Note: the PDK is modified. The flow below ran on ASAP7 with modified .lib files, in which the cells' delays, pin capacitances and power were randomly rescaled. The results are therefore not those of the original ASAP7. The other PDK files (.lef, .gds, wire RC) are unchanged.

File: src/rtl/lcd_bus_ctrl_pkg.sv
// Shared types and elaboration helpers for the HD44780-style LCD bus controller.
package lcd_pkg;

  typedef enum logic [2:0] {
    IDLE,
    SETUP,
    PULSE,
    HOLD,
    WAIT
  } lcd_state_t;

  localparam int TMR_W = 32;

  function automatic int us_to_cycles(int freq, int us);
    return (freq / 1_000_000) * us;
  endfunction

  function automatic bit cycles_ok(int t_setup, int t_pulse, int t_hold);
    return (t_setup >= 1) && (t_pulse >= 1) && (t_hold >= 1);
  endfunction

  function automatic bit data_w_ok(int data_w);
    return (data_w == 4) || (data_w == 8);
  endfunction

endpackage

File: src/rtl/lcd_bus_ctrl_if.sv
// Request handshake and LCD pin bundle between the sequencer and the bus controller.
interface lcd_bus_ctrl_if #(
  parameter int DATA_W  = 4,
  parameter int DELAY_W = 21
) ();
  import lcd_pkg::*;

  // A request transfers on the edge where req_valid & req_ready; the requester
  // holds req_valid and the req_* fields stable until then, nothing is queued.
  logic               req_valid;
  logic               req_ready;
  logic               req_rs;
  logic [7:0]         req_data;
  logic               req_nibble;
  logic [DELAY_W-1:0] req_delay;
  logic [DATA_W-1:0]  LCD_D;
  logic               LCD_RS;
  logic               LCD_E;
  logic               busy;
  logic               done;
  lcd_state_t         dbg_state;

  modport master (
    output req_valid, req_rs, req_data, req_nibble, req_delay,
    input  req_ready, busy, done, LCD_D, LCD_RS, LCD_E, dbg_state
  );

  modport slave (
    input  req_valid, req_rs, req_data, req_nibble, req_delay,
    output req_ready, busy, done, LCD_D, LCD_RS, LCD_E, dbg_state
  );

endinterface

File: src/rtl/lcd_bus_ctrl_timer.sv
// Loadable down-counter; expired is high whenever the count sits at zero.
module lcd_cycle_timer
  import lcd_pkg::*;
#(
  parameter int W = TMR_W
) (
  input  logic         i_clk,
  input  logic         i_rst,
  input  logic         i_load,
  input  logic [W-1:0] i_value,
  output logic         o_expired
);

  logic [W-1:0] r_count;

  always_ff @(posedge i_clk) begin
    if (i_rst) begin
      r_count <= '0;
    end else if (i_load) begin
      r_count <= i_value;
    end else if (r_count != '0) begin
      r_count <= r_count - W'(1);
    end
  end

  assign o_expired = (r_count == '0);

endmodule

File: src/rtl/lcd_bus_ctrl.sv
// HD44780-style bus controller: one byte or nibble per request with timed
// setup/pulse/hold phases, then a per-request settle delay before done.
module lcd_bus_ctrl
  import lcd_pkg::*;
#(
  parameter int CLK_FREQ_HZ = 50_000_000,
  parameter int DATA_W      = 4,
  parameter int SETUP_US    = 1,
  parameter int E_PULSE_US  = 3,
  parameter int HOLD_US     = 1,
  parameter int DELAY_W     = 21
) (
  input logic           CLK,
  input logic           RST,
  lcd_bus_ctrl_if.slave bus
);

  localparam int T_SETUP   = us_to_cycles(CLK_FREQ_HZ, SETUP_US);
  localparam int T_E_PULSE = us_to_cycles(CLK_FREQ_HZ, E_PULSE_US);
  localparam int T_HOLD    = us_to_cycles(CLK_FREQ_HZ, HOLD_US);

  if (!data_w_ok(DATA_W)) begin : g_bad_width
    $error("lcd_bus_ctrl: DATA_W must be 4 or 8");
  end
  if (!cycles_ok(T_SETUP, T_E_PULSE, T_HOLD)) begin : g_bad_timing
    $error("lcd_bus_ctrl: every phase must last at least one clock cycle");
  end

  lcd_state_t         r_state, w_state_nxt;
  logic [7:0]         r_byte, w_byte_nxt;
  logic               r_rs, w_rs_nxt, r_nib, w_nib_nxt, r_second, w_second_nxt;
  logic [DELAY_W-1:0] r_delay, w_delay_nxt, r_dly_cnt;
  logic               r_lcd_e, r_lcd_rs, r_done;
  logic [DATA_W-1:0]  r_lcd_d, w_d_sel;
  logic               w_accept, w_low_pend, w_dly_match, w_expired, w_tmr_load;
  logic [TMR_W-1:0]   w_tmr_value;

  lcd_cycle_timer #(.W(TMR_W)) u_phase_timer (
    .i_clk     (CLK),
    .i_rst     (RST),
    .i_load    (w_tmr_load),
    .i_value   (w_tmr_value),
    .o_expired (w_expired)
  );

  assign w_accept    = bus.req_valid && (r_state == IDLE);
  assign w_low_pend  = (DATA_W == 4) && !r_nib && !r_second;
  // Counter is zero on the E-fall cycle, so matching on cnt+1 lands done exactly req_delay later.
  assign w_dly_match = ({1'b0, r_dly_cnt} + (DELAY_W+1)'(1)) >= {1'b0, r_delay};

  if (DATA_W == 8) begin : g_bus8
    assign w_d_sel = w_byte_nxt;
  end else begin : g_bus4
    assign w_d_sel = w_second_nxt ? w_byte_nxt[3:0] : w_byte_nxt[7:4];
  end

  always_comb begin
    w_state_nxt  = r_state;
    w_tmr_load   = 1'b0;
    w_tmr_value  = '0;
    w_byte_nxt   = r_byte;
    w_rs_nxt     = r_rs;
    w_nib_nxt    = r_nib;
    w_delay_nxt  = r_delay;
    w_second_nxt = r_second;
    unique case (r_state)
      IDLE: if (w_accept) begin
        w_state_nxt  = SETUP;
        w_tmr_load   = 1'b1;
        w_tmr_value  = TMR_W'(T_SETUP - 1);
        w_byte_nxt   = bus.req_data;
        w_rs_nxt     = bus.req_rs;
        w_nib_nxt    = bus.req_nibble;
        w_delay_nxt  = bus.req_delay;
        w_second_nxt = 1'b0;
      end
      SETUP: if (w_expired) begin
        w_state_nxt = PULSE;
        w_tmr_load  = 1'b1;
        w_tmr_value = TMR_W'(T_E_PULSE - 1);
      end
      PULSE: if (w_expired) begin
        w_state_nxt = HOLD;
        w_tmr_load  = 1'b1;
        w_tmr_value = TMR_W'(T_HOLD - 1);
      end
      HOLD: if (w_expired) begin
        if (w_low_pend) begin
          w_state_nxt  = SETUP;
          w_tmr_load   = 1'b1;
          w_tmr_value  = TMR_W'(T_SETUP - 1);
          w_second_nxt = 1'b1;
        end else begin
          w_state_nxt = WAIT;
        end
      end
      WAIT: if (w_dly_match) w_state_nxt = IDLE;
      default: w_state_nxt = IDLE;
    endcase
  end

  // Pin registers are loaded from the next state so the strobe never glitches on decode.
  always_ff @(posedge CLK) begin
    if (RST) begin
      r_state   <= IDLE;
      r_byte    <= '0;
      r_rs      <= 1'b0;
      r_nib     <= 1'b0;
      r_second  <= 1'b0;
      r_delay   <= '0;
      r_dly_cnt <= '0;
      r_lcd_e   <= 1'b0;
      r_lcd_rs  <= 1'b0;
      r_lcd_d   <= '0;
      r_done    <= 1'b0;
    end else begin
      r_state   <= w_state_nxt;
      r_byte    <= w_byte_nxt;
      r_rs      <= w_rs_nxt;
      r_nib     <= w_nib_nxt;
      r_second  <= w_second_nxt;
      r_delay   <= w_delay_nxt;
      r_dly_cnt <= (r_state == HOLD || r_state == WAIT) ? r_dly_cnt + DELAY_W'(1) : '0;
      r_lcd_e   <= (w_state_nxt == PULSE);
      r_lcd_rs  <= (w_state_nxt != IDLE) && w_rs_nxt;
      r_lcd_d   <= (w_state_nxt inside {SETUP, PULSE, HOLD}) ? w_d_sel : '0;
      r_done    <= (r_state == WAIT) && (w_state_nxt == IDLE);
    end
  end

  assign bus.req_ready = (r_state == IDLE);
  assign bus.busy      = (r_state != IDLE);
  assign bus.LCD_E     = r_lcd_e;
  assign bus.LCD_RS    = r_lcd_rs;
  assign bus.LCD_D     = r_lcd_d;
  assign bus.done      = r_done;
  assign bus.dbg_state = r_state;

endmodule

File: src/flat_wrapper.sv
// flat-port wrapper written by rule: the top's interface ports become plain ports
module lcd_bus_ctrl_flat import lcd_pkg::*;
#(
  parameter int CLK_FREQ_HZ = 50_000_000,
  parameter int DATA_W      = 4,
  parameter int SETUP_US    = 1,
  parameter int E_PULSE_US  = 3,
  parameter int HOLD_US     = 1,
  parameter int DELAY_W     = 21
)
  (CLK, RST, bus_req_valid, bus_req_rs, bus_req_data, bus_req_nibble, bus_req_delay, bus_req_ready, bus_busy, bus_done, bus_LCD_D, bus_LCD_RS, bus_LCD_E, bus_dbg_state);
  lcd_bus_ctrl_if #(.DATA_W(DATA_W), .DELAY_W(DELAY_W)) bus_i ();
  input logic CLK;
  input logic RST;
  input wire logic [$bits(bus_i.req_valid)-1:0] bus_req_valid;
  input wire logic [$bits(bus_i.req_rs)-1:0] bus_req_rs;
  input wire logic [$bits(bus_i.req_data)-1:0] bus_req_data;
  input wire logic [$bits(bus_i.req_nibble)-1:0] bus_req_nibble;
  input wire logic [$bits(bus_i.req_delay)-1:0] bus_req_delay;
  output wire logic [$bits(bus_i.req_ready)-1:0] bus_req_ready;
  output wire logic [$bits(bus_i.busy)-1:0] bus_busy;
  output wire logic [$bits(bus_i.done)-1:0] bus_done;
  output wire logic [$bits(bus_i.LCD_D)-1:0] bus_LCD_D;
  output wire logic [$bits(bus_i.LCD_RS)-1:0] bus_LCD_RS;
  output wire logic [$bits(bus_i.LCD_E)-1:0] bus_LCD_E;
  output wire logic [$bits(bus_i.dbg_state)-1:0] bus_dbg_state;
  assign bus_i.req_valid = bus_req_valid;
  assign bus_i.req_rs = bus_req_rs;
  assign bus_i.req_data = bus_req_data;
  assign bus_i.req_nibble = bus_req_nibble;
  assign bus_i.req_delay = bus_req_delay;
  assign bus_req_ready = bus_i.req_ready;
  assign bus_busy = bus_i.busy;
  assign bus_done = bus_i.done;
  assign bus_LCD_D = bus_i.LCD_D;
  assign bus_LCD_RS = bus_i.LCD_RS;
  assign bus_LCD_E = bus_i.LCD_E;
  assign bus_dbg_state = bus_i.dbg_state;
  lcd_bus_ctrl #(.CLK_FREQ_HZ(CLK_FREQ_HZ), .DATA_W(DATA_W), .SETUP_US(SETUP_US), .E_PULSE_US(E_PULSE_US), .HOLD_US(HOLD_US), .DELAY_W(DELAY_W)) u_core (.CLK(CLK), .RST(RST), .bus(bus_i));
endmodule
File: config.mk
export PLATFORM = asap7
export DESIGN_NAME = lcd_bus_ctrl_flat
export DESIGN_NICKNAME = d
export VERILOG_FILES = /design/src/rtl/lcd_bus_ctrl_pkg.sv /design/src/rtl/lcd_bus_ctrl_if.sv /design/src/rtl/lcd_bus_ctrl_timer.sv /design/src/rtl/lcd_bus_ctrl.sv /design/src/flat_wrapper.sv
export SDC_FILE = /design/constraint.sdc
export NUM_CORES = 1
export LEC_CHECK = 0
export BUFFER_PORTS_ARGS = -buffer_cell BUFx2_ASAP7_75t_R
export CAP_MARGIN = 20
export CORE_AREA = 1 1 12.2 15.1
export CORNER = TC
export DETAILED_ROUTE_END_ITERATION = 10
export DIE_AREA = 0 0 13.2 16.1
export GPL_TIMING_DRIVEN = 0
export PLACE_DENSITY_LB_ADDON = 0.25
export SLEW_MARGIN = 20
export SYNTH_ARGS = -nofsm -noshare
export SYNTH_HDL_FRONTEND = slang
export SYNTH_HIERARCHICAL = 1
export SYNTH_MINIMUM_KEEP_SIZE = 0
export SYNTH_SLANG_ARGS = --single-unit
export TC_NLDM_LIB_FILES = /design/modified/asap7sc7p5t_AO_RVT_TT_nldm_211120.lib /design/modified/asap7sc7p5t_INVBUF_RVT_TT_nldm_220122.lib /design/modified/asap7sc7p5t_OA_RVT_TT_nldm_211120.lib /design/modified/asap7sc7p5t_SIMPLE_RVT_TT_nldm_211120.lib /design/modified/asap7sc7p5t_SEQ_RVT_TT_nldm_220123.lib
File: constraint.sdc
# times in ps, capacitances in fF
create_clock -name CLK -period 444 [get_ports CLK]
set_input_delay 66.6 -clock CLK [delete_from_list [all_inputs] [get_ports CLK]]
set_output_delay 66.6 -clock CLK [all_outputs]
set_load 2 [all_outputs]
File: asap7_excerpts/config.mk
# Excerpt of asap7/config.mk
# The design's config.mk overrides what is set with ?=.
export DONT_USE_CELLS          = *x1p*_ASAP7* *xp*_ASAP7*
export DONT_USE_CELLS          += SDF* ICG*
export PLACE_DENSITY ?= 0.60
export MIN_ROUTING_LAYER       ?= M2
export MIN_CLK_ROUTING_LAYER   ?= M4
export MAX_ROUTING_LAYER       ?= M7
File: asap7_excerpts/tech.lef
# Excerpt of asap7/lef/asap7_tech_1x_201209.lef
LAYER M2
  TYPE ROUTING ;
  DIRECTION HORIZONTAL ;
  WIDTH 0.018 ;
  PITCH 0.045 0.036 ;
END M2
LAYER M3
  TYPE ROUTING ;
  DIRECTION VERTICAL ;
  PITCH 0.036 ;
  WIDTH 0.018 ;
END M3
LAYER M4
  TYPE ROUTING ;
  DIRECTION HORIZONTAL ;
  PITCH 0.048 ;
  WIDTH 0.024 ;
END M4
LAYER M5
  TYPE ROUTING ;
  DIRECTION VERTICAL ;
  PITCH 0.048 ;
  WIDTH 0.024 ;
END M5
LAYER M6
  TYPE ROUTING ;
  DIRECTION HORIZONTAL ;
  PITCH 0.064 ;
  WIDTH 0.032 ;
END M6
LAYER M7
  TYPE ROUTING ;
  DIRECTION VERTICAL ;
  PITCH 0.064 ;
  WIDTH 0.032 ;
  TYPE ROUTING ;
  DIRECTION VERTICAL ;
END M7
# Excerpt of asap7/lef/asap7sc7p5t_28_R_1x_220121a.lef
SITE asap7sc7p5t
  CLASS CORE ;
  SIZE 0.054 BY 0.270 ;
END asap7sc7p5t
File: asap7_excerpts/setRC.tcl
# Excerpt of asap7/setRC.tcl
# kohm/um and fF/um, for estimates until the routed wires are extracted.
set_layer_rc -layer M2 -resistance 4.62311E-02 -capacitance 1.84542E-01
set_layer_rc -layer M3 -resistance 3.63251E-02 -capacitance 1.53955E-01
set_layer_rc -layer M4 -resistance 2.03083E-02 -capacitance 1.89434E-01
set_layer_rc -layer M5 -resistance 1.93005E-02 -capacitance 1.71593E-01
set_layer_rc -layer M6 -resistance 1.18619E-02 -capacitance 1.76146E-01
set_layer_rc -layer M7 -resistance 1.25311E-02 -capacitance 1.47030E-01
set_wire_rc -signal -resistance 3.23151E-02 -capacitance 1.73323E-01
set_wire_rc -clock -resistance 5.13971E-02 -capacitance 1.44549E-01
File: asap7_excerpts/modified/cells.lib
/* Modified .lib (not the original ASAP7 values) */
/* Excerpt of the modified library that the flow read. It holds, for a selection of cell families,
   the type with the most instances after synthesis of run 1. Some cells of the worst setup path
   after synthesis of run 1 are included. Delay tables are given for some arcs of that path, cut to
   the rows and columns near its slews and loads. Of an arc's conditions, only those that set its
   delay on the path are kept. The other tables are samples, cut to their first index points. All
   files have the units and conditions of the first. Everything else is left out. */
/* /design/modified/asap7sc7p5t_AO_RVT_TT_nldm_211120.lib (modified) */
library (asap7sc7p5t_AO_RVT_TT_nldm_211120) {
  delay_model : table_lookup;
  capacitive_load_unit (1,ff);
  leakage_power_unit : "1pW";
  time_unit : "1ps";
  voltage_unit : "1V";
  input_threshold_pct_fall : 50;
  input_threshold_pct_rise : 50;
  nom_voltage : 0.7;
  output_threshold_pct_fall : 50;
  output_threshold_pct_rise : 50;
  slew_lower_threshold_pct_fall : 10;
  slew_lower_threshold_pct_rise : 10;
  slew_upper_threshold_pct_fall : 90;
  slew_upper_threshold_pct_rise : 90;
  lu_table_template (delay_template_7x7_x1) {
    variable_1 : input_net_transition;
    variable_2 : total_output_net_capacitance;
  }
  cell (AO22x1_ASAP7_75t_R) {
    area : 0.13122;
    pin (Y) {
      direction : output;
      function : "(A1 * A2) + (B1 * B2)";
      timing () {
        related_pin : "B1";
        timing_sense : positive_unate;
        timing_type : combinational;
        when : "(!A1 * A2 * B2)";
        cell_fall (delay_template_7x7_x1) {
          index_1 ("5, 10, 20, 40");
          index_2 ("1.44, 2.88");
          values ( \
            "24.1615, 28.9552", \
            "25.3193, 30.1212", \
            "28.1766, 32.9437", \
            "33.4863, 38.2952" \
          );
        }
      }
    }
    pin (A1) {
      direction : input;
      capacitance : 0.324759;
    }
    pin (A2) {
      direction : input;
      capacitance : 0.355461;
    }
    pin (B1) {
      direction : input;
      capacitance : 0.345331;
    }
    pin (B2) {
      direction : input;
      capacitance : 0.368395;
    }
  }
  cell (AO32x1_ASAP7_75t_R) {
    area : 0.11664;
    leakage_power () {
      value : 67.8004;
    }
    pin (Y) {
      direction : output;
      function : "(A1 * A2 * A3) + (B1 * B2)";
    }
    pin (A1) {
      direction : input;
      capacitance : 0.437087;
    }
    pin (A2) {
      direction : input;
      capacitance : 0.362679;
    }
    pin (A3) {
      direction : input;
      capacitance : 0.404834;
    }
    pin (B1) {
      direction : input;
      capacitance : 0.385454;
    }
    pin (B2) {
      direction : input;
      capacitance : 0.348986;
    }
  }
}
/* /design/modified/asap7sc7p5t_INVBUF_RVT_TT_nldm_220122.lib (modified) */
library (asap7sc7p5t_INVBUF_RVT_TT_nldm_211120) {
  lu_table_template (delay_template_7x7_x1) {
    variable_1 : input_net_transition;
    variable_2 : total_output_net_capacitance;
  }
  cell (BUFx3_ASAP7_75t_R) {
    area : 0.08748;
    leakage_power () {
      value : 94.1326;
    }
    pin (Y) {
      direction : output;
      function : "A";
    }
    pin (A) {
      direction : input;
      capacitance : 0.786987;
    }
  }
  cell (BUFx6f_ASAP7_75t_R) {
    area : 0.1458;
    pin (Y) {
      direction : output;
      function : "A";
      timing () {
        related_pin : "A";
        timing_sense : positive_unate;
        timing_type : combinational;
        cell_fall (delay_template_7x7_x1) {
          index_1 ("10, 20, 40, 80");
          index_2 ("5.76, 11.52");
          values ( \
            "22.5279, 26.7851", \
            "26.5312, 30.7888", \
            "33.4506, 37.8561", \
            "43.068, 47.6574" \
          );
        }
      }
    }
    pin (A) {
      direction : input;
      capacitance : 1.50359;
    }
  }
  cell (INVx1_ASAP7_75t_R) {
    area : 0.04374;
    leakage_power () {
      value : 29.6721;
    }
    pin (Y) {
      direction : output;
      function : "!A";
      timing () {
        related_pin : "A";
        timing_sense : negative_unate;
        timing_type : combinational;
        cell_rise (delay_template_7x7_x1) {
          index_1 ("5, 10");
          index_2 ("0.72, 1.44");
          values ( \
            "9.32465, 13.2857", \
            "11.7441, 15.6815" \
          );
        }
      }
    }
    pin (A) {
      direction : input;
      capacitance : 0.595131;
    }
  }
}
/* /design/modified/asap7sc7p5t_OA_RVT_TT_nldm_211120.lib (modified) */
library (asap7sc7p5t_OA_RVT_TT_nldm_211120) {
  lu_table_template (delay_template_7x7_x1) {
    variable_1 : input_net_transition;
    variable_2 : total_output_net_capacitance;
  }
  power_lut_template (power_template_7x7_x1) {
    variable_1 : input_transition_time;
    variable_2 : total_output_net_capacitance;
  }
  cell (OA211x2_ASAP7_75t_R) {
    area : 0.11664;
    leakage_power () {
      value : 125.172;
    }
    pin (Y) {
      direction : output;
      function : "(A1 * B * C) + (A2 * B * C)";
      internal_power () {
        related_pin : "C";
        when : "(!A1 * A2 * B)";
        rise_power (power_template_7x7_x1) {
          index_1 ("5, 10, 20");
          index_2 ("1.44, 2.88");
          values ( \
            "0.103997, 0.107413", \
            "0.102908, 0.106401", \
            "0.102132, 0.105357" \
          );
        }
      }
    }
    pin (A1) {
      direction : input;
      capacitance : 0.566187;
    }
    pin (A2) {
      direction : input;
      capacitance : 0.599613;
    }
    pin (B) {
      direction : input;
      capacitance : 0.456822;
    }
    pin (C) {
      direction : input;
      capacitance : 0.469167;
    }
  }
  cell (OA22x2_ASAP7_75t_R) {
    area : 0.1458;
    pin (Y) {
      direction : output;
      function : "(A1 * B1) + (A1 * B2) + (A2 * B1) + (A2 * B2)";
      timing () {
        related_pin : "B2";
        timing_sense : positive_unate;
        timing_type : combinational;
        when : "(A1 * !A2 * !B1)";
        cell_fall (delay_template_7x7_x1) {
          index_1 ("5, 10, 20");
          index_2 ("1.44, 2.88");
          values ( \
            "26.7863, 30.5842", \
            "28.3463, 32.1398", \
            "31.6259, 35.4113" \
          );
        }
      }
    }
    pin (A1) {
      direction : input;
      capacitance : 0.634793;
    }
    pin (A2) {
      direction : input;
      capacitance : 0.679601;
    }
    pin (B1) {
      direction : input;
      capacitance : 0.580176;
    }
    pin (B2) {
      direction : input;
      capacitance : 0.643404;
    }
  }
}
/* /design/modified/asap7sc7p5t_SIMPLE_RVT_TT_nldm_211120.lib (modified) */
library (asap7sc7p5t_SIMPLE_RVT_TT_nldm_211120) {
  lu_table_template (delay_template_7x7_x1) {
    variable_1 : input_net_transition;
    variable_2 : total_output_net_capacitance;
  }
  power_lut_template (power_template_7x7_x1) {
    variable_1 : input_transition_time;
    variable_2 : total_output_net_capacitance;
  }
  cell (AND3x1_ASAP7_75t_R) {
    area : 0.08748;
    leakage_power () {
      value : 45.342;
    }
    pin (Y) {
      direction : output;
      function : "(A * B * C)";
    }
    pin (A) {
      direction : input;
      capacitance : 0.613345;
    }
    pin (B) {
      direction : input;
      capacitance : 0.575136;
    }
    pin (C) {
      direction : input;
      capacitance : 0.574382;
    }
  }
  cell (AND5x2_ASAP7_75t_R) {
    area : 0.2916;
    pin (Y) {
      direction : output;
      function : "(A * B * C * D * E)";
      timing () {
        related_pin : "E";
        timing_sense : positive_unate;
        timing_type : combinational;
        cell_rise (delay_template_7x7_x1) {
          index_1 ("20, 40, 80");
          index_2 ("5.76, 11.52");
          values ( \
            "42.167, 52.6675", \
            "44.5862, 55.0803", \
            "48.1154, 58.7198" \
          );
        }
      }
    }
    pin (A) {
      direction : input;
      capacitance : 1.03731;
    }
    pin (B) {
      direction : input;
      capacitance : 0.98693;
    }
    pin (C) {
      direction : input;
      capacitance : 1.01693;
    }
    pin (D) {
      direction : input;
      capacitance : 0.985523;
    }
    pin (E) {
      direction : input;
      capacitance : 0.972331;
    }
  }
  cell (MAJx2_ASAP7_75t_R) {
    area : 0.13122;
    leakage_power () {
      value : 155.346;
    }
    pin (Y) {
      direction : output;
      function : "(A * B) + (A * C) + (B * C)";
      timing () {
        related_pin : "A";
        timing_sense : positive_unate;
        timing_type : combinational;
        cell_rise (delay_template_7x7_x1) {
          index_1 ("5, 10");
          index_2 ("1.44, 2.88");
          values ( \
            "26.1678, 30.8112", \
            "27.9491, 32.5832" \
          );
        }
      }
    }
    pin (A) {
      direction : input;
      capacitance : 0.633475;
    }
    pin (B) {
      direction : input;
      capacitance : 1.19537;
    }
    pin (C) {
      direction : input;
      capacitance : 1.01655;
    }
  }
  cell (NAND2x1_ASAP7_75t_R) {
    area : 0.08748;
    leakage_power () {
      value : 55.6537;
    }
    pin (Y) {
      direction : output;
      function : "(!A) + (!B)";
      timing () {
        related_pin : "B";
        timing_sense : negative_unate;
        timing_type : combinational;
        cell_rise (delay_template_7x7_x1) {
          index_1 ("10, 20, 40");
          index_2 ("0.72, 1.44, 2.88");
          values ( \
            "14.7349, 19.0945, 27.6113", \
            "19.2972, 24.3309, 32.8447", \
            "25.7751, 32.6428, 43.335" \
          );
        }
      }
    }
    pin (A) {
      direction : input;
      capacitance : 1.20802;
    }
    pin (B) {
      direction : input;
      capacitance : 1.2082;
    }
  }
  cell (NOR2x1_ASAP7_75t_R) {
    area : 0.08748;
    leakage_power () {
      value : 37.7489;
    }
    pin (Y) {
      direction : output;
      function : "(!A * !B)";
    }
    pin (A) {
      direction : input;
      capacitance : 0.941278;
    }
    pin (B) {
      direction : input;
      capacitance : 0.956149;
    }
  }
  cell (NOR3x1_ASAP7_75t_R) {
    area : 0.16038;
    pin (Y) {
      direction : output;
      function : "(!A * !B * !C)";
      timing () {
        related_pin : "A";
        timing_sense : negative_unate;
        timing_type : combinational;
        cell_rise (delay_template_7x7_x1) {
          index_1 ("5, 10, 20");
          index_2 ("2.88, 5.76");
          values ( \
            "19.2115, 31.4346", \
            "20.6951, 32.9184", \
            "23.7788, 36.0823" \
          );
        }
      }
    }
    pin (A) {
      direction : input;
      capacitance : 1.23689;
    }
    pin (B) {
      direction : input;
      capacitance : 1.20152;
    }
    pin (C) {
      direction : input;
      capacitance : 1.16109;
    }
  }
  cell (OR2x2_ASAP7_75t_R) {
    area : 0.08748;
    leakage_power () {
      value : 84.1042;
    }
    pin (Y) {
      direction : output;
      function : "(A) + (B)";
    }
    pin (A) {
      direction : input;
      capacitance : 0.562456;
    }
    pin (B) {
      direction : input;
      capacitance : 0.578048;
    }
  }
  cell (OR4x1_ASAP7_75t_R) {
    area : 0.10206;
    pin (Y) {
      direction : output;
      function : "(A) + (B) + (C) + (D)";
      timing () {
        related_pin : "B";
        timing_sense : positive_unate;
        timing_type : combinational;
        cell_fall (delay_template_7x7_x1) {
          index_1 ("10, 20");
          index_2 ("0.72, 1.44, 2.88");
          values ( \
            "43.4869, 48.5038, 56.6158", \
            "46.1696, 51.1732, 59.2843" \
          );
        }
      }
    }
    pin (A) {
      direction : input;
      capacitance : 0.661754;
    }
    pin (B) {
      direction : input;
      capacitance : 0.612559;
    }
    pin (C) {
      direction : input;
      capacitance : 0.608032;
    }
    pin (D) {
      direction : input;
      capacitance : 0.629628;
    }
  }
  cell (TIELOx1_ASAP7_75t_R) {
    area : 0.04374;
    leakage_power () {
      value : 1.40725;
    }
    pin (L) {
      direction : output;
      function : "0";
    }
  }
  cell (XNOR2x2_ASAP7_75t_R) {
    area : 0.16038;
    leakage_power () {
      value : 191.595;
    }
    pin (Y) {
      direction : output;
      function : "(A * B) + (!A * !B)";
      timing () {
        related_pin : "B";
        timing_sense : negative_unate;
        timing_type : combinational;
        when : "!A";
        cell_fall (delay_template_7x7_x1) {
          index_1 ("20, 40, 80");
          index_2 ("1.44, 2.88");
          values ( \
            "50.092, 54.8667", \
            "55.232, 60.0004", \
            "62.6063, 67.3403" \
          );
        }
      }
      internal_power () {
        related_pin : "B";
        when : "!A";
        rise_power (power_template_7x7_x1) {
          index_1 ("5, 10");
          index_2 ("1.44, 2.88");
          values ( \
            "0.328093, 0.333344", \
            "0.32544, 0.330474" \
          );
        }
      }
    }
    pin (A) {
      direction : input;
      capacitance : 1.11855;
    }
    pin (B) {
      direction : input;
      capacitance : 1.0814;
    }
  }
}
/* /design/modified/asap7sc7p5t_SEQ_RVT_TT_nldm_220123.lib (modified) */
library (asap7sc7p5t_SEQ_RVT_TT_nldm_220123) {
  lu_table_template (delay_template_7x7) {
    variable_1 : input_net_transition;
    variable_2 : total_output_net_capacitance;
  }
  power_lut_template (passive_power_template_7x1) {
    variable_1 : input_transition_time;
  }
  cell (DFFHQNx1_ASAP7_75t_R) {
    area : 0.2916;
    leakage_power () {
      value : 211.358;
    }
    pin (QN) {
      direction : output;
      function : "IQN";
      timing () {
        related_pin : "CLK";
        timing_sense : non_unate;
        timing_type : rising_edge;
        cell_fall (delay_template_7x7) {
          index_1 ("5, 10, 20");
          index_2 ("0.72, 1.44, 2.88");
          values ( \
            "45.8505, 51.1354, 59.5343", \
            "47.6067, 52.8902, 61.2899", \
            "50.9108, 56.1958, 64.5938" \
          );
        }
      }
    }
    pin (CLK) {
      direction : input;
      capacitance : 0.403526;
      internal_power () {
        when : "(!D * !QN)";
        fall_power (passive_power_template_7x1) {
          index_1 ("5, 10, 20");
          values ( \
            "0.539407, 0.536181, 0.530636" \
          );
        }
      }
    }
    pin (D) {
      direction : input;
      capacitance : 0.474999;
    }
    ff (IQN,IQNN) {
      clocked_on : "CLK";
      next_state : "!D";
    }
  }
}
# results with the modified .lib
### Yosys cells after proc, flatten, opt, wreduce, memory -nomap -nowiden

Cells that the tools add are included.

| word-level totals | value |
|---|---|
| bits of input ports | 34 |
| bits in registers | 95 |
| word-level logic and storage cells | 73 |
| output and inout port bits | 12 |

| operators by class | value |
|---|---|
| magnitude comparators | 1 |
| reductions and logical operators | 19 |
| bitwise logic cells | 2 |
| $add $sub $neg | 3 |
| muxes and demuxes | 29 |
| equal/unequal tests | 7 |

Operators with widths:

| cell | number |
|---|---|
| one-hot mux 32 bit (4 select lines) | 1 |
| two-way mux 32 bit | 3 |
| zero test 32 bit | 1 |
| nonzero test 32 bit | 1 |
| subtractor 32 x 1 -> 32 bit (second input constant) | 1 |
| two-way mux 8 bit | 3 |
| adder 21 x 1 -> 22 bit (second input constant) | 1 |
| greater-or-equal comparator 22 x 21 -> 1 bit | 1 |
| adder 21 x 1 -> 21 bit (second input constant) | 1 |
| two-way mux 3 bit | 6 |
| two-way mux 6 bit | 3 |
| one-hot mux 3 bit (5 select lines) | 1 |
| == test 3 x 2 -> 1 bit (second input constant) | 4 |
| two-way mux 1 bit | 9 |
| nonzero test 3 bit | 3 |
| == test 3 x 1 -> 1 bit (second input constant) | 2 |
| zero test 3 bit | 2 |
| OR reduction 2 bit | 3 |
| logical AND 1 bit | 4 |
| two-way mux 4 bit | 1 |
| == test 3 bit (second input constant) | 1 |
| one-hot mux 1 bit (3 select lines) | 1 |
| zero test 1 bit | 2 |
| NOT 1 bit | 2 |
| 4 further kinds | 4 |

### Depth between registers and ports, before layout

Gate-level depths: netlist of run 1.

| logic depth | value |
|---|---|
| depth after elaboration | 9 |
| gate-level depth with buffers | 13 |

### Cells and area by module

The synthesis of run 1 kept the hierarchy.

By module, submodules not included:

| module | area each (um2) | cells each | seq. area each (um2) | instances |
|---|---|---|---|---|
| lcd_bus_ctrl | 55.768 | 438 | 18.371 | 1 |
| lcd_cycle_timer | 27.687 | 196 | 9.331 | 1 |

### Least setup slack after synthesis of run 1

No wires, ideal clock.

| timing path | value |
|---|---|
| path kind | reg2reg |
| from | register u_core.r_dly_cnt[5] |
| to | register u_core.r_done, in the netlist u_core/bus.done |
| arrival | 462.6 ps |
| slack | -38.9 ps |
| data required time | 423.7 ps |
| period minus slack after synthesis | 482.9 ps |
| cell stages (with the launch flop) | 13 |
| buffers on the path | 3 |
| setup time | 20.3 ps |
| cells stage by stage | DFFHQNx1 -> BUFx6f -> OR4x1 -> BUFx6f -> OR3x2 -> BUFx6f -> NOR3x1 -> XNOR2x2 -> AO22x1 -> OR3x1 -> OA22x2 -> NAND2x1 -> AND5x2 |

| between the ends | value |
|---|---|
| word-level cells in the longest chain between the ends | 6 |

Ends and longest elaborated chain:

| what | line | RTL |
|---|---|---|
| start, declared | lcd_bus_ctrl.sv:32 | `logic [DELAY_W-1:0] r_delay, w_delay_nxt, r_dly_cnt;` |
| start signal, assigned | lcd_bus_ctrl.sv:123 | `r_dly_cnt <= (r_state == HOLD \|\| r_state == WAIT) ? r_dly_cnt + DELAY_W'(1) : '0;` |
| adder 21 x 1 -> 22 bit | lcd_bus_ctrl.sv:49 | `assign w_dly_match = ({1'b0, r_dly_cnt} + (DELAY_W+1)'(1)) >= {1'b0, r_delay};` |
| greater-or-equal comparator 22 x 21 -> 1 bit | lcd_bus_ctrl.sv:49 |  |
| two-way mux 3 bit | lcd_bus_ctrl.sv:97 | `WAIT: if (w_dly_match) w_state_nxt = IDLE;` |
| one-hot mux 3 bit (5 select lines) | lcd_bus_ctrl.sv:66 | `unique case (r_state)` |
| zero test 3 bit | lcd_bus_ctrl.sv:127 | `r_done <= (r_state == WAIT) && (w_state_nxt == IDLE);` |
| logical AND 1 bit | lcd_bus_ctrl.sv:127 |  |
| end signal, assigned | lcd_bus_ctrl.sv:127 |  |
| end, declared | lcd_bus_ctrl.sv:33 | `logic r_lcd_e, r_lcd_rs, r_done;` |

No other way between the ends.
A chain may end at the register's enable or synchronous reset.

### Worst setup path after layout of run 1

| timing path | value |
|---|---|
| from | register u_core.r_dly_cnt[4] |
| to | register u_core.r_done, in the netlist u_core/bus.done |

Same word-level chain as after synthesis.

### The excerpt's cells in the synthesized netlist of run 1

Cells by type:

| cell type | number | area (um2) |
|---|---|---|
| DFFHQNx1 | 95 | 27.702 |
| INVx1 | 50 | 2.187 |
| OA211x2 | 46 | 5.365 |
| NAND2x1 | 42 | 3.674 |
| XNOR2x2 | 37 | 5.934 |
| AND3x1 | 31 | 2.712 |
| BUFx3 | 30 | 2.624 |
| OR2x2 | 27 | 2.362 |
| AO32x1 | 26 | 3.033 |
| NOR2x1 | 16 | 1.400 |
| OR4x1 | 9 | 0.919 |
| BUFx6f | 6 | 0.875 |
| NOR3x1 | 5 | 0.802 |
| AND5x2 | 3 | 0.875 |
| AO22x1 | 2 | 0.262 |
| OA22x2 | 1 | 0.146 |
| MAJx2 | 1 | 0.131 |
| TIELOx1 | 1 | 0.044 |
| other types (28) | 206 | 22.409 |
| total | 634 | 83.456 |

### Cell delays on the worst setup path before layout of run 1

No wires, ideal clock.

| launch | value |
|---|---|
| path kind | reg2reg |
| clock arrival at the launching flip-flop | 0.0 ps |

Arc by arc:

| cell type | timing arc | edge in and out | input slew (ps) | load (fF) | cell delay (ps) |
|---|---|---|---|---|---|
| DFFHQNx1 | CLK to QN | rise to fall | 0.0 | 1.50 | 49.8 |
| BUFx6f | A to Y | fall to fall | 25.6 | 7.97 | 30.1 |
| OR4x1 | B to Y | fall to fall | 15.9 | 1.50 | 50.4 |
| BUFx6f | A to Y | fall to fall | 24.8 | 6.74 | 28.9 |
| OR3x2 | B to Y | fall to fall | 14.3 | 1.50 | 45.1 |
| BUFx6f | A to Y | fall to fall | 18.0 | 8.03 | 27.4 |
| NOR3x1 | A to Y | fall to rise | 15.7 | 3.94 | 27.0 |
| XNOR2x2 | B to Y | rise to fall | 50.2 | 0.89 | 55.3 |
| AO22x1 | B1 to Y | fall to fall | 13.8 | 1.99 | 28.2 |
| OR3x1 | B to Y | fall to fall | 16.7 | 0.64 | 36.6 |
| OA22x2 | B2 to Y | fall to fall | 14.1 | 2.32 | 32.0 |
| NAND2x1 | B to Y | fall to rise | 15.4 | 0.97 | 18.9 |
| AND5x2 | E to Y | rise to rise | 23.1 | 0.48 | 32.9 |

| at the end point | value |
|---|---|
| arrival | 462.6 ps |
| data required time | 423.7 ps |
| slack | -38.9 ps |

# results with the modified .lib
==> impl_metrics.json, run 1 <==
{
  "run_status": "complete, but fails checks",
  "violations": "setup timing",
  "fp.dieW_um": 13.2,
  "max_stage_delay_ps": 68,
  "synthFlopType": "DFFHQNx1",
  "setup_viol": 3,
  "syn_avg_cell_area_um2": 0.132,
  "core_um2": 153,
  "min_to": "u_core/r_byte[2]",
  "grt_usage_pct": 9.27,
  "grt_pass1_wl_um": 2580,
  "fin_ws_ps": -21.1,
  "crit_chain": "OR4x1 > BUFx6f > OR3x2 > BUFx6f > OA31x2 > OA21x2 > OR4x1 > OR3x1 > OA22x2 > NAND2x2 > AND5x2",
  "async_flop_share_pct": 0,
  "cts_root_buffer": "BUFx4",
  "n_antenna_cell": 0,
  "finalHoldViolCount": 0,
  "worstPathArrival_ps": 531,
  "cp.required_ps": 510,
  "cts_made_buffers": 9,
  "grt_overflow": 0,
  "dpl.hpwl_um": 1200,
  "insertion_delay_ps": 78,
  "p_leak_nw": 58.9,
  "fmax_mhz": 2150,
  "drcViolationCount": 0,
  "cts_hold_buf": 0,
  "synth_top_area_cell": "DFFHQNx1",
  "cts_buffer_depth": 2,
  "place_inst": 807,
  "drt_first_iter_violations": 128,
  "via_per_inst": 7.18,
  "r2r_start": "u_core/r_dly_cnt[4]",
  "via_count": 6071,
  "reg2reg_slack_ps": -21,
  "finalSetupTns_ps": -38.9,
  "drive_gt1_share_pct": 46.3,
  "fin_crit_sh_pct": 105,
  "synth_seq_cells": 95,
  "rsz0062_at_grt": "yes",
  "dieArea_um2": 213,
  "cts.sink_count": 95,
  "worstReg2RegEnd": "u_core/bus.done",
  "clk_pin_slew_ps": 32,
  "ys_seq_area_share_pct": 33.2,
  "die_h_um": 16.1,
  "slew_viol_final": 0,
  "yosys-top-cells-area": "DFFHQNx1, XNOR2x2, OA211x2",
  "cp-start-kind": "flip-flop",
  "grt_max_degree": 17,
  "rows": 51,
  "dr.pass1.iters": 4,
  "cts_tree": "done",
  "worstPathMaxFanout": 8,
  "layout_commonest_cell": "DFFHQNx1",
  "num_io_pins": 46,
  "hp-start": "bus_req_data[2]",
  "htree_levels": 3,
  "gp_congestion": 0.549,
  "pre_cts_slack_ps": -45.9,
  "skew_ps": 6.46,
  "critPathSlowestCell": "DFFHQNx2",
  "antenna_left": 0,
  "grt_pass1_vias": 5708,
  "nNetsFinal": 772,
  "synth_top_area_share_pct": 33.2,
  "endpoint_kind": "flip-flop",
  "wl_per_cell_um": 1.91,
  "syn2layout_area_growth_pct": 13.5,
  "fin_crit_ps": 465,
  "port_buffers": 45,
  "routed_wl_um": 1610,
  "hold_depth": 2,
  "synth_warnings": 34,
  "relSlewSlack_pct": 69.0,
  "layout_common_cells": "DFFHQNx1, BUFx2, INVx1, BUFx3, OA211x2",
  "start_util_pct": 54.5,
  "hold-worst-slack_ps": 18.6,
  "fin_cells": 845,
  "vdd_drop_max_v": 0.00341,
  "syn_inst": 634,
  "yosysUniqueCellTypes": 46,
  "power_density_nw_per_um2": 5750,
  "hold_class": "primary input to flip-flop",
  "critPathKind": "flip-flop to flip-flop",
  "synth_area_um2": 83.5,
  "worst_slew_pin_slew_ps": 99.1,
  "reg2regPathDepth": 11,
  "num-fill-cells": 788,
  "cap_violations": 0
}
cells in the mapped netlist (2+ instances only):
| cell | instances |
|---|---|
| DFFHQNx1 | 95 |
| INVx1 | 50 |
| OA211x2 | 46 |
| NAND2x1 | 42 |
| XNOR2x2 | 37 |
| AND3x1 | 31 |
| BUFx3 | 30 |
| AND2x2 | 29 |
| BUFx2 | 27 |
| OR2x2 | 27 |
| AO32x1 | 26 |
| AND4x1 | 23 |
| OA21x2 | 17 |
| OR3x1 | 17 |
| AOI21x1 | 16 |
| NOR2x1 | 16 |
| OAI21x1 | 12 |
| AO21x1 | 11 |
| OR4x1 | 9 |
| AND4x2 | 6 |
| AND5x1 | 6 |
| BUFx6f | 6 |
| XOR2x2 | 6 |
| NOR3x1 | 5 |
| AO221x1 | 4 |
| NAND3x1 | 4 |
| OAI22x1 | 4 |
| OR4x2 | 4 |
| AND5x2 | 3 |
| AOI211x1 | 3 |
| AO211x2 | 2 |
| AO22x1 | 2 |
| OA222x2 | 2 |
| OA31x2 | 2 |
| OR2x4 | 2 |
| OR5x1 | 2 |
critical path, delay by kind of cell, from the launching register on:
kind,cells,cell delay (ps)
simple gates,6,232
flops,1,68
compound gates,3,91
buf+inv,2,57
logic make-up after synthesis:
family	after synthesis	share of synthesized area (%)
AND/OR/NAND/NOR	230	27.3
XOR/XNOR	43	8.26
buffers and inverters	114	9.38
flip-flops	95	33.2
adder cells (fa/ha/maj)	1	0.157
other	1	0.0524
AO/OA/AOI/OAI	150	21.7
cell type report:
class                      count  area [µm²]  area share [%]
tie                           27        1.18            1.25
buffer                        61        5.42            5.73
multi-input combinational    425        48.3            51.0
clock inverter                 7       0.569           0.600
inverter                      50        2.19            2.31
clock buffer                   9       0.919           0.970
sequential                    95        27.7            29.3
timing repair buffer          69        5.38            5.68
tap                          102        2.97            3.14
state kept, by name, indices dropped and copies added (netlist names):
register / flops
u_core/r_rs: 1
u_core/bus.done: 1
u_core/bus.dbg_state: 3
u_core/r_nib: 1
u_core/r_second: 1
u_core/bus.LCD_RS: 1
u_core/r_byte: 8
u_core/bus.LCD_D: 4
u_core/r_dly_cnt: 21
u_core/u_phase_timer/r_count: 32
u_core/r_delay: 21
u_core/bus.LCD_E: 1
power by group:
part           switching, W  internal (W)
sequential        0.0000212      0.000262
clock             0.0000848     0.0000269
combinational     0.0000778     0.0000712
total              0.000184      0.000360
timing repair:
item,CTS,global route
setup buffers,17,6
endpoints found under the setup margin,23,23
gates resized for setup,9,3
gates cloned,0,2
pin swaps,9,17
routing by layer:
metal / GRT usage (%) / routed length [µm]
M7: 0 / 0
M6: 0 / 0
M5: 2.96 / 53
M4: 1.82 / 90
M3: 21.8 / 911
M2: 17.9 / 558
worst max path at each step:
stage	slack, ps	start	endpoint
final	-21	u_core/r_dly_cnt[4]	u_core/bus.done
after global routing	-32	u_core/r_dly_cnt[4]	u_core/bus.done
after CTS	-36	u_core/r_dly_cnt[5]	u_core/bus.done
after detailed placement	-46	u_core/r_dly_cnt[5]	u_core/bus.done
after global placement	-42	u_core/r_dly_cnt[5]	u_core/bus.done
after floorplan	-26	u_core/r_dly_cnt[5]	u_core/bus.done
per-stage QoR:
step | total power (W) | utilization (%) | cell area [µm²]
final | 0.000544 | 61.8 | 94.7
after CTS | 0.000543 | 61.5 | 94.3
after floorplan | 0.000415 | - | 84.8
after detailed placement | 0.000438 | 59.4 | 91.0
after global routing | 0.000561 | 61.8 | 94.7
after global placement | 0.000434 | 59.4 | 91.0
Note: power is estimated with default switching activity, not from simulation.
==> inputs of run 2 (changes only) <==
--- a/config.mk
+++ b/config.mk
@@ -5,12 +5,13 @@
 export SDC_FILE = /design/constraint.sdc
 export NUM_CORES = 1
 export LEC_CHECK = 0
+export ABC_AREA = 1
 export BUFFER_PORTS_ARGS = -buffer_cell BUFx2_ASAP7_75t_R
 export CAP_MARGIN = 20
-export CORE_AREA = 1 1 12.2 15.1
+export CORE_AREA = 1 1 12.8 15.9
 export CORNER = TC
 export DETAILED_ROUTE_END_ITERATION = 10
-export DIE_AREA = 0 0 13.2 16.1
+export DIE_AREA = 0 0 13.8 16.9
 export GPL_TIMING_DRIVEN = 0
 export PLACE_DENSITY_LB_ADDON = 0.25
 export SLEW_MARGIN = 20
# results with the modified .lib
==> run 2 against run 1 <==
  * Global-route usage about the same
  * Core utilization is 0.079 points higher
  * Non-clock buffer count shrank 52
  * Worst hold slack worse by 13 ps
  * Synthesized cell count rose by 28%
  * Combinational power rose by 34%
  * The flow now finishes without violations
  * Area after synthesis is 14% higher
  * First-iteration DRC count shrank 24%
  * Flip-flop and latch count is the same
==> impl_metrics.json, run 2 <==
{
  "critPathKind": "flip-flop to flip-flop",
  "setup_viol": 0,
  "fmax_mhz": 2360,
  "drive_gt1_share_pct": 36.9,
  "regMostFlops": "u_core/u_phase_timer/r_count",
  "finalHoldViolCount": 0,
  "worstPathMaxFanout": 10,
  "skew_ps": 6.68,
  "core_um2": 172,
  "dieArea_um2": 233,
  "p_sw_share_pct": 37.8,
  "design_area_um2": 106,
  "p_clk_share_pct": 21.4,
  "antenna_left": 0,
  "seqPwrFrac_pct": 45.5,
  "ys_seq_area_share_pct": 29.0,
  "endpoint_kind": "flip-flop",
  "grt_pass1_vias": 6208,
  "syn_inst": 814,
  "grt_pass1_wl_um": 2800,
  "dpl.hpwl_um": 1370,
  "internal-power_w": 0.000376,
  "n_antenna_cell": 0,
  "grt_overflow": 0,
  "wl_per_cell_um": 1.69,
  "cts.sink_count": 95,
  "nNetsFinal": 937,
  "hold_class": "primary input to flip-flop",
  "pwr-share-comb_pct": 33.1,
  "synth_seq_cells": 95,
  "cts_tree": "done",
  "run_status": "complete, no violations",
  "vdd_drop_max_v": 0.00249,
  "place_area_um2": 103,
  "p_leak_nw": 57.7,
  "grt_max_degree": 21,
  "worstPathArrival_ps": 489,
  "fin_crit_ps": 425,
  "synth_warnings": 34,
  "die_h_um": 16.9,
  "place_inst": 993,
  "cp.required_ps": 509,
  "synthFlopType": "DFFHQNx1",
  "insertion_delay_ps": 80,
  "netlist_top_cells_count": "AND2x2, INVx1, DFFHQNx1",
  "slew_viol_final": 0,
  "synth_area_um2": 95.5,
  "via_per_inst": 6.37,
  "fin_cells": 1016,
  "syn_avg_cell_area_um2": 0.117,
  "drt_first_iter_violations": 97,
  "cts_made_buffers": 9,
  "top_regs": "u_core/u_phase_timer/r_count (32), u_core/r_delay (21), u_core/r_dly_cnt (21)",
  "hold-worst-slack_ps": 5.84,
  "yosys-top-cells-area": "DFFHQNx1, AND2x2, NOR2x1",
  "gp_congestion": 0.542,
  "grt_usage_pct": 9.28,
  "async_flop_share_pct": 0,
  "num_io_pins": 46,
  "cp-start-kind": "flip-flop",
  "rows": 54,
  "synth_top_area_share_pct": 29.0,
  "start_util_pct": 55.6,
  "fin_ws_ps": 19.4,
  "fin_crit_sh_pct": 95.6,
  "pre_cts_slack_ps": -11.7,
  "power_density_nw_per_um2": 5690,
  "cts_root_buffer": "BUFx4",
  "worst_slew_pin_slew_ps": 108,
  "syn2layout_area_growth_pct": 11.3,
  "layout_common_cells": "AND2x2, INVx1, NOR2x1, DFFHQNx1",
  "htree_levels": 3,
  "finalCoreUtilization_pct": 61.9,
  "dr.pass1.iters": 3,
  "cts_buffer_depth": 2,
  "drcViolationCount": 0,
  "rsz0062_at_grt": "no",
  "fp.dieW_um": 13.8,
  "cap_violations": 0,
  "synth_top_area_cell": "DFFHQNx1",
  "port_buffers": 45,
  "largest_reg_flops": 32,
  "relSlewSlack_pct": 66.3,
  "p_switching_w": 0.000229,
  "routed_wl_um": 1710,
  "layout_commonest_cell": "AND2x2",
  "yosysMostFrequentCell": "AND2x2",
  "yosysUniqueCellTypes": 35,
  "clk_pin_slew_ps": 36,
  "via_count": 6476
}
run 2: critical path, stage by stage, from the launching register on:
cell and delay [ps]:
DFFHQNx2 80, AND2x4 23, AND2x4 15, AND2x4 16
AND4x2 18, AND2x2 21, AO21x1 25, OR3x2 62
INVx2 26, BUFx4f 39, BUFx4f 44, OAI21x1 17
AOI211x1 14
run 2: cell families after synthesis:
kind of cell             Yosys count  synth area share [%]
buffers and inverters            137                  7.93
XOR/XNOR                           2                 0.336
flip-flops                        95                  29.0
other                              1                0.0458
adder cells (fa/ha/maj)            1                 0.137
AO/OA/AOI/OAI                    195                  25.0
AND/OR/NAND/NOR                  383                  37.6
run 2: per-layer routing:
metal  vias to the layer above  track usage (%)  wire [µm]
M1                        2801                -          -
M2                        3452             18.5        642
M3                         180             21.8        955
M4                          43             2.06         79
M5                           0             2.16         35
M6                           0                0          0
M7                           -                0          0
run 2: final timing paths:
check | slack, ps | depth (start not counted) | to | from
min | 6 | 2 | u_core/r_delay[19] | bus_req_delay[19]
max | 19 | 12 | u_core/u_phase_timer/r_count[12] | u_core/u_phase_timer/r_count[16]
max reg2reg | 19 | 12 | u_core/u_phase_timer/r_count[12] | u_core/u_phase_timer/r_count[16]
min reg2reg | 68 | 2 | u_core/r_rs | u_core/r_rs
run 2: repair_timing:
| action | 4_1_cts | 5_1_grt |
|---|---|---|
| hold endpoints to repair | 0 | 6 |
| endpoints found under the setup margin | 9 | 9 |
| hold buffers | 0 | 6 |
| resized for setup | 2 | 3 |
| setup buffers | 0 | 1 |
| pin swaps | 0 | 0 |
run 2: power by group through the flow:
stage          clock network (W)  registers [W]  logic [W]
4_1_cts                 0.000131       0.000276   0.000199
3_5_place_dp                   0       0.000286   0.000199
3_3_place_gp                   0       0.000286   0.000198
2_1_floorplan                  0       0.000284   0.000175
6_report                0.000129       0.000276   0.000200
5_1_grt                 0.000139       0.000277   0.000211
run 2: through the flow:
stage,power [W],TNS [ps]
6_report,0.000605,0
5_1_grt,0.000627,0
4_1_cts,0.000606,0
3_5_place_dp,0.000485,-97.2
3_3_place_gp,0.000484,-88.5
2_1_floorplan,0.000459,0
run 2: area by class of cell:
cell class | instances | area [µm²]
inverter | 111 | 4.91
tie | 27 | 1.18
clock inverter | 7 | 1.66
buffer | 26 | 2.73
sequential | 95 | 27.7
timing repair buffer | 52 | 3.81
multi-input combinational | 581 | 60.2
fill | 975 | 65.4
clock buffer | 9 | 0.919
tap | 108 | 3.15
==> inputs of run 3 (changes only) <==
--- a/config.mk
+++ b/config.mk
@@ -8,10 +8,10 @@
 export ABC_AREA = 1
 export BUFFER_PORTS_ARGS = -buffer_cell BUFx2_ASAP7_75t_R
 export CAP_MARGIN = 20
-export CORE_AREA = 1 1 12.8 15.9
+export CORE_AREA = 1 1 12.3 15.3
 export CORNER = TC
 export DETAILED_ROUTE_END_ITERATION = 10
-export DIE_AREA = 0 0 13.8 16.9
+export DIE_AREA = 0 0 13.3 16.3
 export GPL_TIMING_DRIVEN = 0
 export PLACE_DENSITY_LB_ADDON = 0.25
 export SLEW_MARGIN = 20
==> constraint.sdc (replaced) <==
# times in ps, capacitances in fF
create_clock -name CLK -period 480 [get_ports CLK]
set_input_delay 72 -clock CLK [delete_from_list [all_inputs] [get_ports CLK]]
set_output_delay 72 -clock CLK [all_outputs]
set_load 2 [all_outputs]
# results with the modified .lib
==> run 3 against run 2 <==
  * First-iteration DRC count decreased by 23%
  * Critical path depth unchanged
  * Global-route usage increased by 1.2 points
  * Sequential share of layout area increased by 0.29 points
  * Maximum frequency decreased by 5.3%
  * Sequential power decreased by 7.2%
  * Final cell count decreased by 1.1%
  * Via count increased by 2.2%
  * Worst hold slack improved by 7.7 ps
  * Power decreased by 8.0%
  * Die area decreased by 7.0%
  * Clock-buffer cell count unchanged
  * Highest routed layer unchanged
==> impl_metrics.json, run 3 (same netlist as run 2, synthesis figures left out) <==
{
  "routed_wl_um": 1800,
  "syn2layout_area_growth_pct": 10.1,
  "cts.sink_count": 95,
  "reg2regPathDepth": 12,
  "top_regs": "u_core/u_phase_timer/r_count (32), u_core/r_delay (21), u_core/r_dly_cnt (21)",
  "worstPathMaxFanout": 10,
  "internal-power_w": 0.000346,
  "fin_ws_ps": 31.5,
  "post-cts-setup-buffers": 0,
  "cts_tree": "done",
  "p_switching_w": 0.000210,
  "drive_gt1_share_pct": 36.3,
  "grt_max_degree": 20,
  "multiInputGateArea_um2": 60.2,
  "cap_violations": 0,
  "regArea_um2": 27.7,
  "grt_pass1_vias": 6689,
  "num-fill-cells": 855,
  "pre_cts_slack_ps": 20.2,
  "core_um2": 158,
  "dr.pass1.iters": 4,
  "power_density_nw_per_um2": 5290,
  "skew_ps": 8.30,
  "regMostFlops": "u_core/u_phase_timer/r_count",
  "drcViolationCount": 0,
  "p_clk_share_pct": 20.7,
  "worstSetupStartpoint": "u_core/u_phase_timer/r_count[16]",
  "pwr-share-comb_pct": 33.3,
  "cp.required_ps": 545,
  "r2r_start": "u_core/u_phase_timer/r_count[16]",
  "port_buffers": 45,
  "cts_root_buffer": "BUFx4",
  "layout_commonest_cell": "AND2x2",
  "layout_common_cells": "AND2x2, INVx1, NOR2x1, DFFHQNx1, AND3x1",
  "die_h_um": 16.3,
  "max_stage_delay_ps": 81,
  "crit_chain": "AND2x4 > AND2x4 > AND2x4 > AND4x2 > AND2x2 > AO21x1 > OR3x2 > INVx1 > BUFx3 > BUFx3 > OAI21x1 > AOI211x1",
  "fin_crit_sh_pct": 93.4,
  "endpoint_kind": "flip-flop",
  "relSlewSlack_pct": 67.5,
  "cp-start-kind": "flip-flop",
  "drt_first_iter_violations": 75,
  "num_io_pins": 46,
  "grt_usage_pct": 10.5,
  "worstPathArrival_ps": 514,
  "hp-start": "bus_req_delay[8]",
  "clk_pin_slew_ps": 35,
  "fp.dieW_um": 13.3,
  "grt_pass1_wl_um": 2970,
  "largest_reg_flops": 32,
  "setup_viol": 0,
  "htree_levels": 3,
  "finalSetupTns_ps": 0,
  "dpl.hpwl_um": 1450,
  "vdd_drop_max_v": 0.00333,
  "fin_crit_ps": 449,
  "worst_slew_pin_slew_ps": 104,
  "cts_resized": 0,
  "insertion_delay_ps": 80,
  "critPathKind": "flip-flop to flip-flop",
  "finalHoldViolCount": 0,
  "rows": 52,
  "cts_hold_buf": 0,
  "rsz0062_at_grt": "no",
  "critPathSlowestCell": "DFFHQNx2",
  "hold_class": "primary input to flip-flop",
  "p_leak_nw": 57.3,
  "gp_congestion": 0.555,
  "cp_common_cell": "AND2x4",
  "fmax_mhz": 2230,
  "nNetsFinal": 930,
  "dieArea_um2": 217,
  "seqPwrFrac_pct": 45.9,
  "wl_per_cell_um": 1.79,
  "cts_made_buffers": 9,
  "cts_buffer_depth": 2,
  "p_sw_share_pct": 37.7,
  "grt_overflow": 0,
  "via_per_inst": 6.58,
  "n_antenna_cell": 0,
  "hold_depth": 2,
  "hold-worst-slack_ps": 13.6,
  "total_power_w": 0.000556,
  "slew_viol_final": 0,
  "run_status": "complete, no violations",
  "finalCoreUtilization_pct": 66.6,
  "antenna_left": 0,
  "start_util_pct": 60.5,
  "via_count": 6617
}
==> run 3: critical path: cells and delay by family (launching register included) <==
family,cells,cell delay (ps)
simple gates,6,154
compound gates,3,59
buf+inv,3,133
flops,1,81
==> run 3: layout make-up <==
| cell class | count | area share, % |
|---|---|---|
| multi-input cells | 581 | 57.3 |
| flip-flops and latches | 95 | 26.4 |
| clock inverters | 7 | 1.17 |
| repair buffers | 45 | 3.12 |
| plain buffers | 26 | 2.54 |
| tie cells | 27 | 1.12 |
| clock buffers | 9 | 0.874 |
| inverters | 111 | 4.66 |
| well taps | 104 | 2.89 |
==> run 3: layer usage <==
metal	vias to the layer above	track usage (%)	routed length, µm	share of wire, %
M6	0	0	0	0
M4	47	1.62	93	5.2
M1	2787	-	-	-
M2	3577	20.3	624	35
M3	206	25.1	1030	57
M5	0	2.94	52	2.9
M7	-	0	0	0
==> run 3: final timing paths <==
check | slack (ps) | endpoint
max | 31 | u_core/u_phase_timer/r_count[18]
min | 14 | u_core/r_delay[8]
max reg2reg | 31 | u_core/u_phase_timer/r_count[18]
min reg2reg | 70 | u_core/r_rs
==> run 3: power groups by stage <==
stage / Clock (W) / Sequential (W) / Combinational (W)
after global placement: 0 / 0.000265 / 0.000181
after detailed placement: 0 / 0.000265 / 0.000184
after CTS: 0.000116 / 0.000256 / 0.000185
final: 0.000115 / 0.000256 / 0.000185
after floorplan: 0 / 0.000263 / 0.000161
after global routing: 0.000122 / 0.000257 / 0.000195
==> run 3: metrics by stage <==
| stage | instance area [µm²] | cells |
|---|---|---|
| after floorplan | 96.6 | 840 |
| after global placement | 103 | 989 |
| after detailed placement | 103 | 989 |
| after CTS | 105 | 1005 |
| after global routing | 105 | 1005 |
| final | 105 | 1005 |
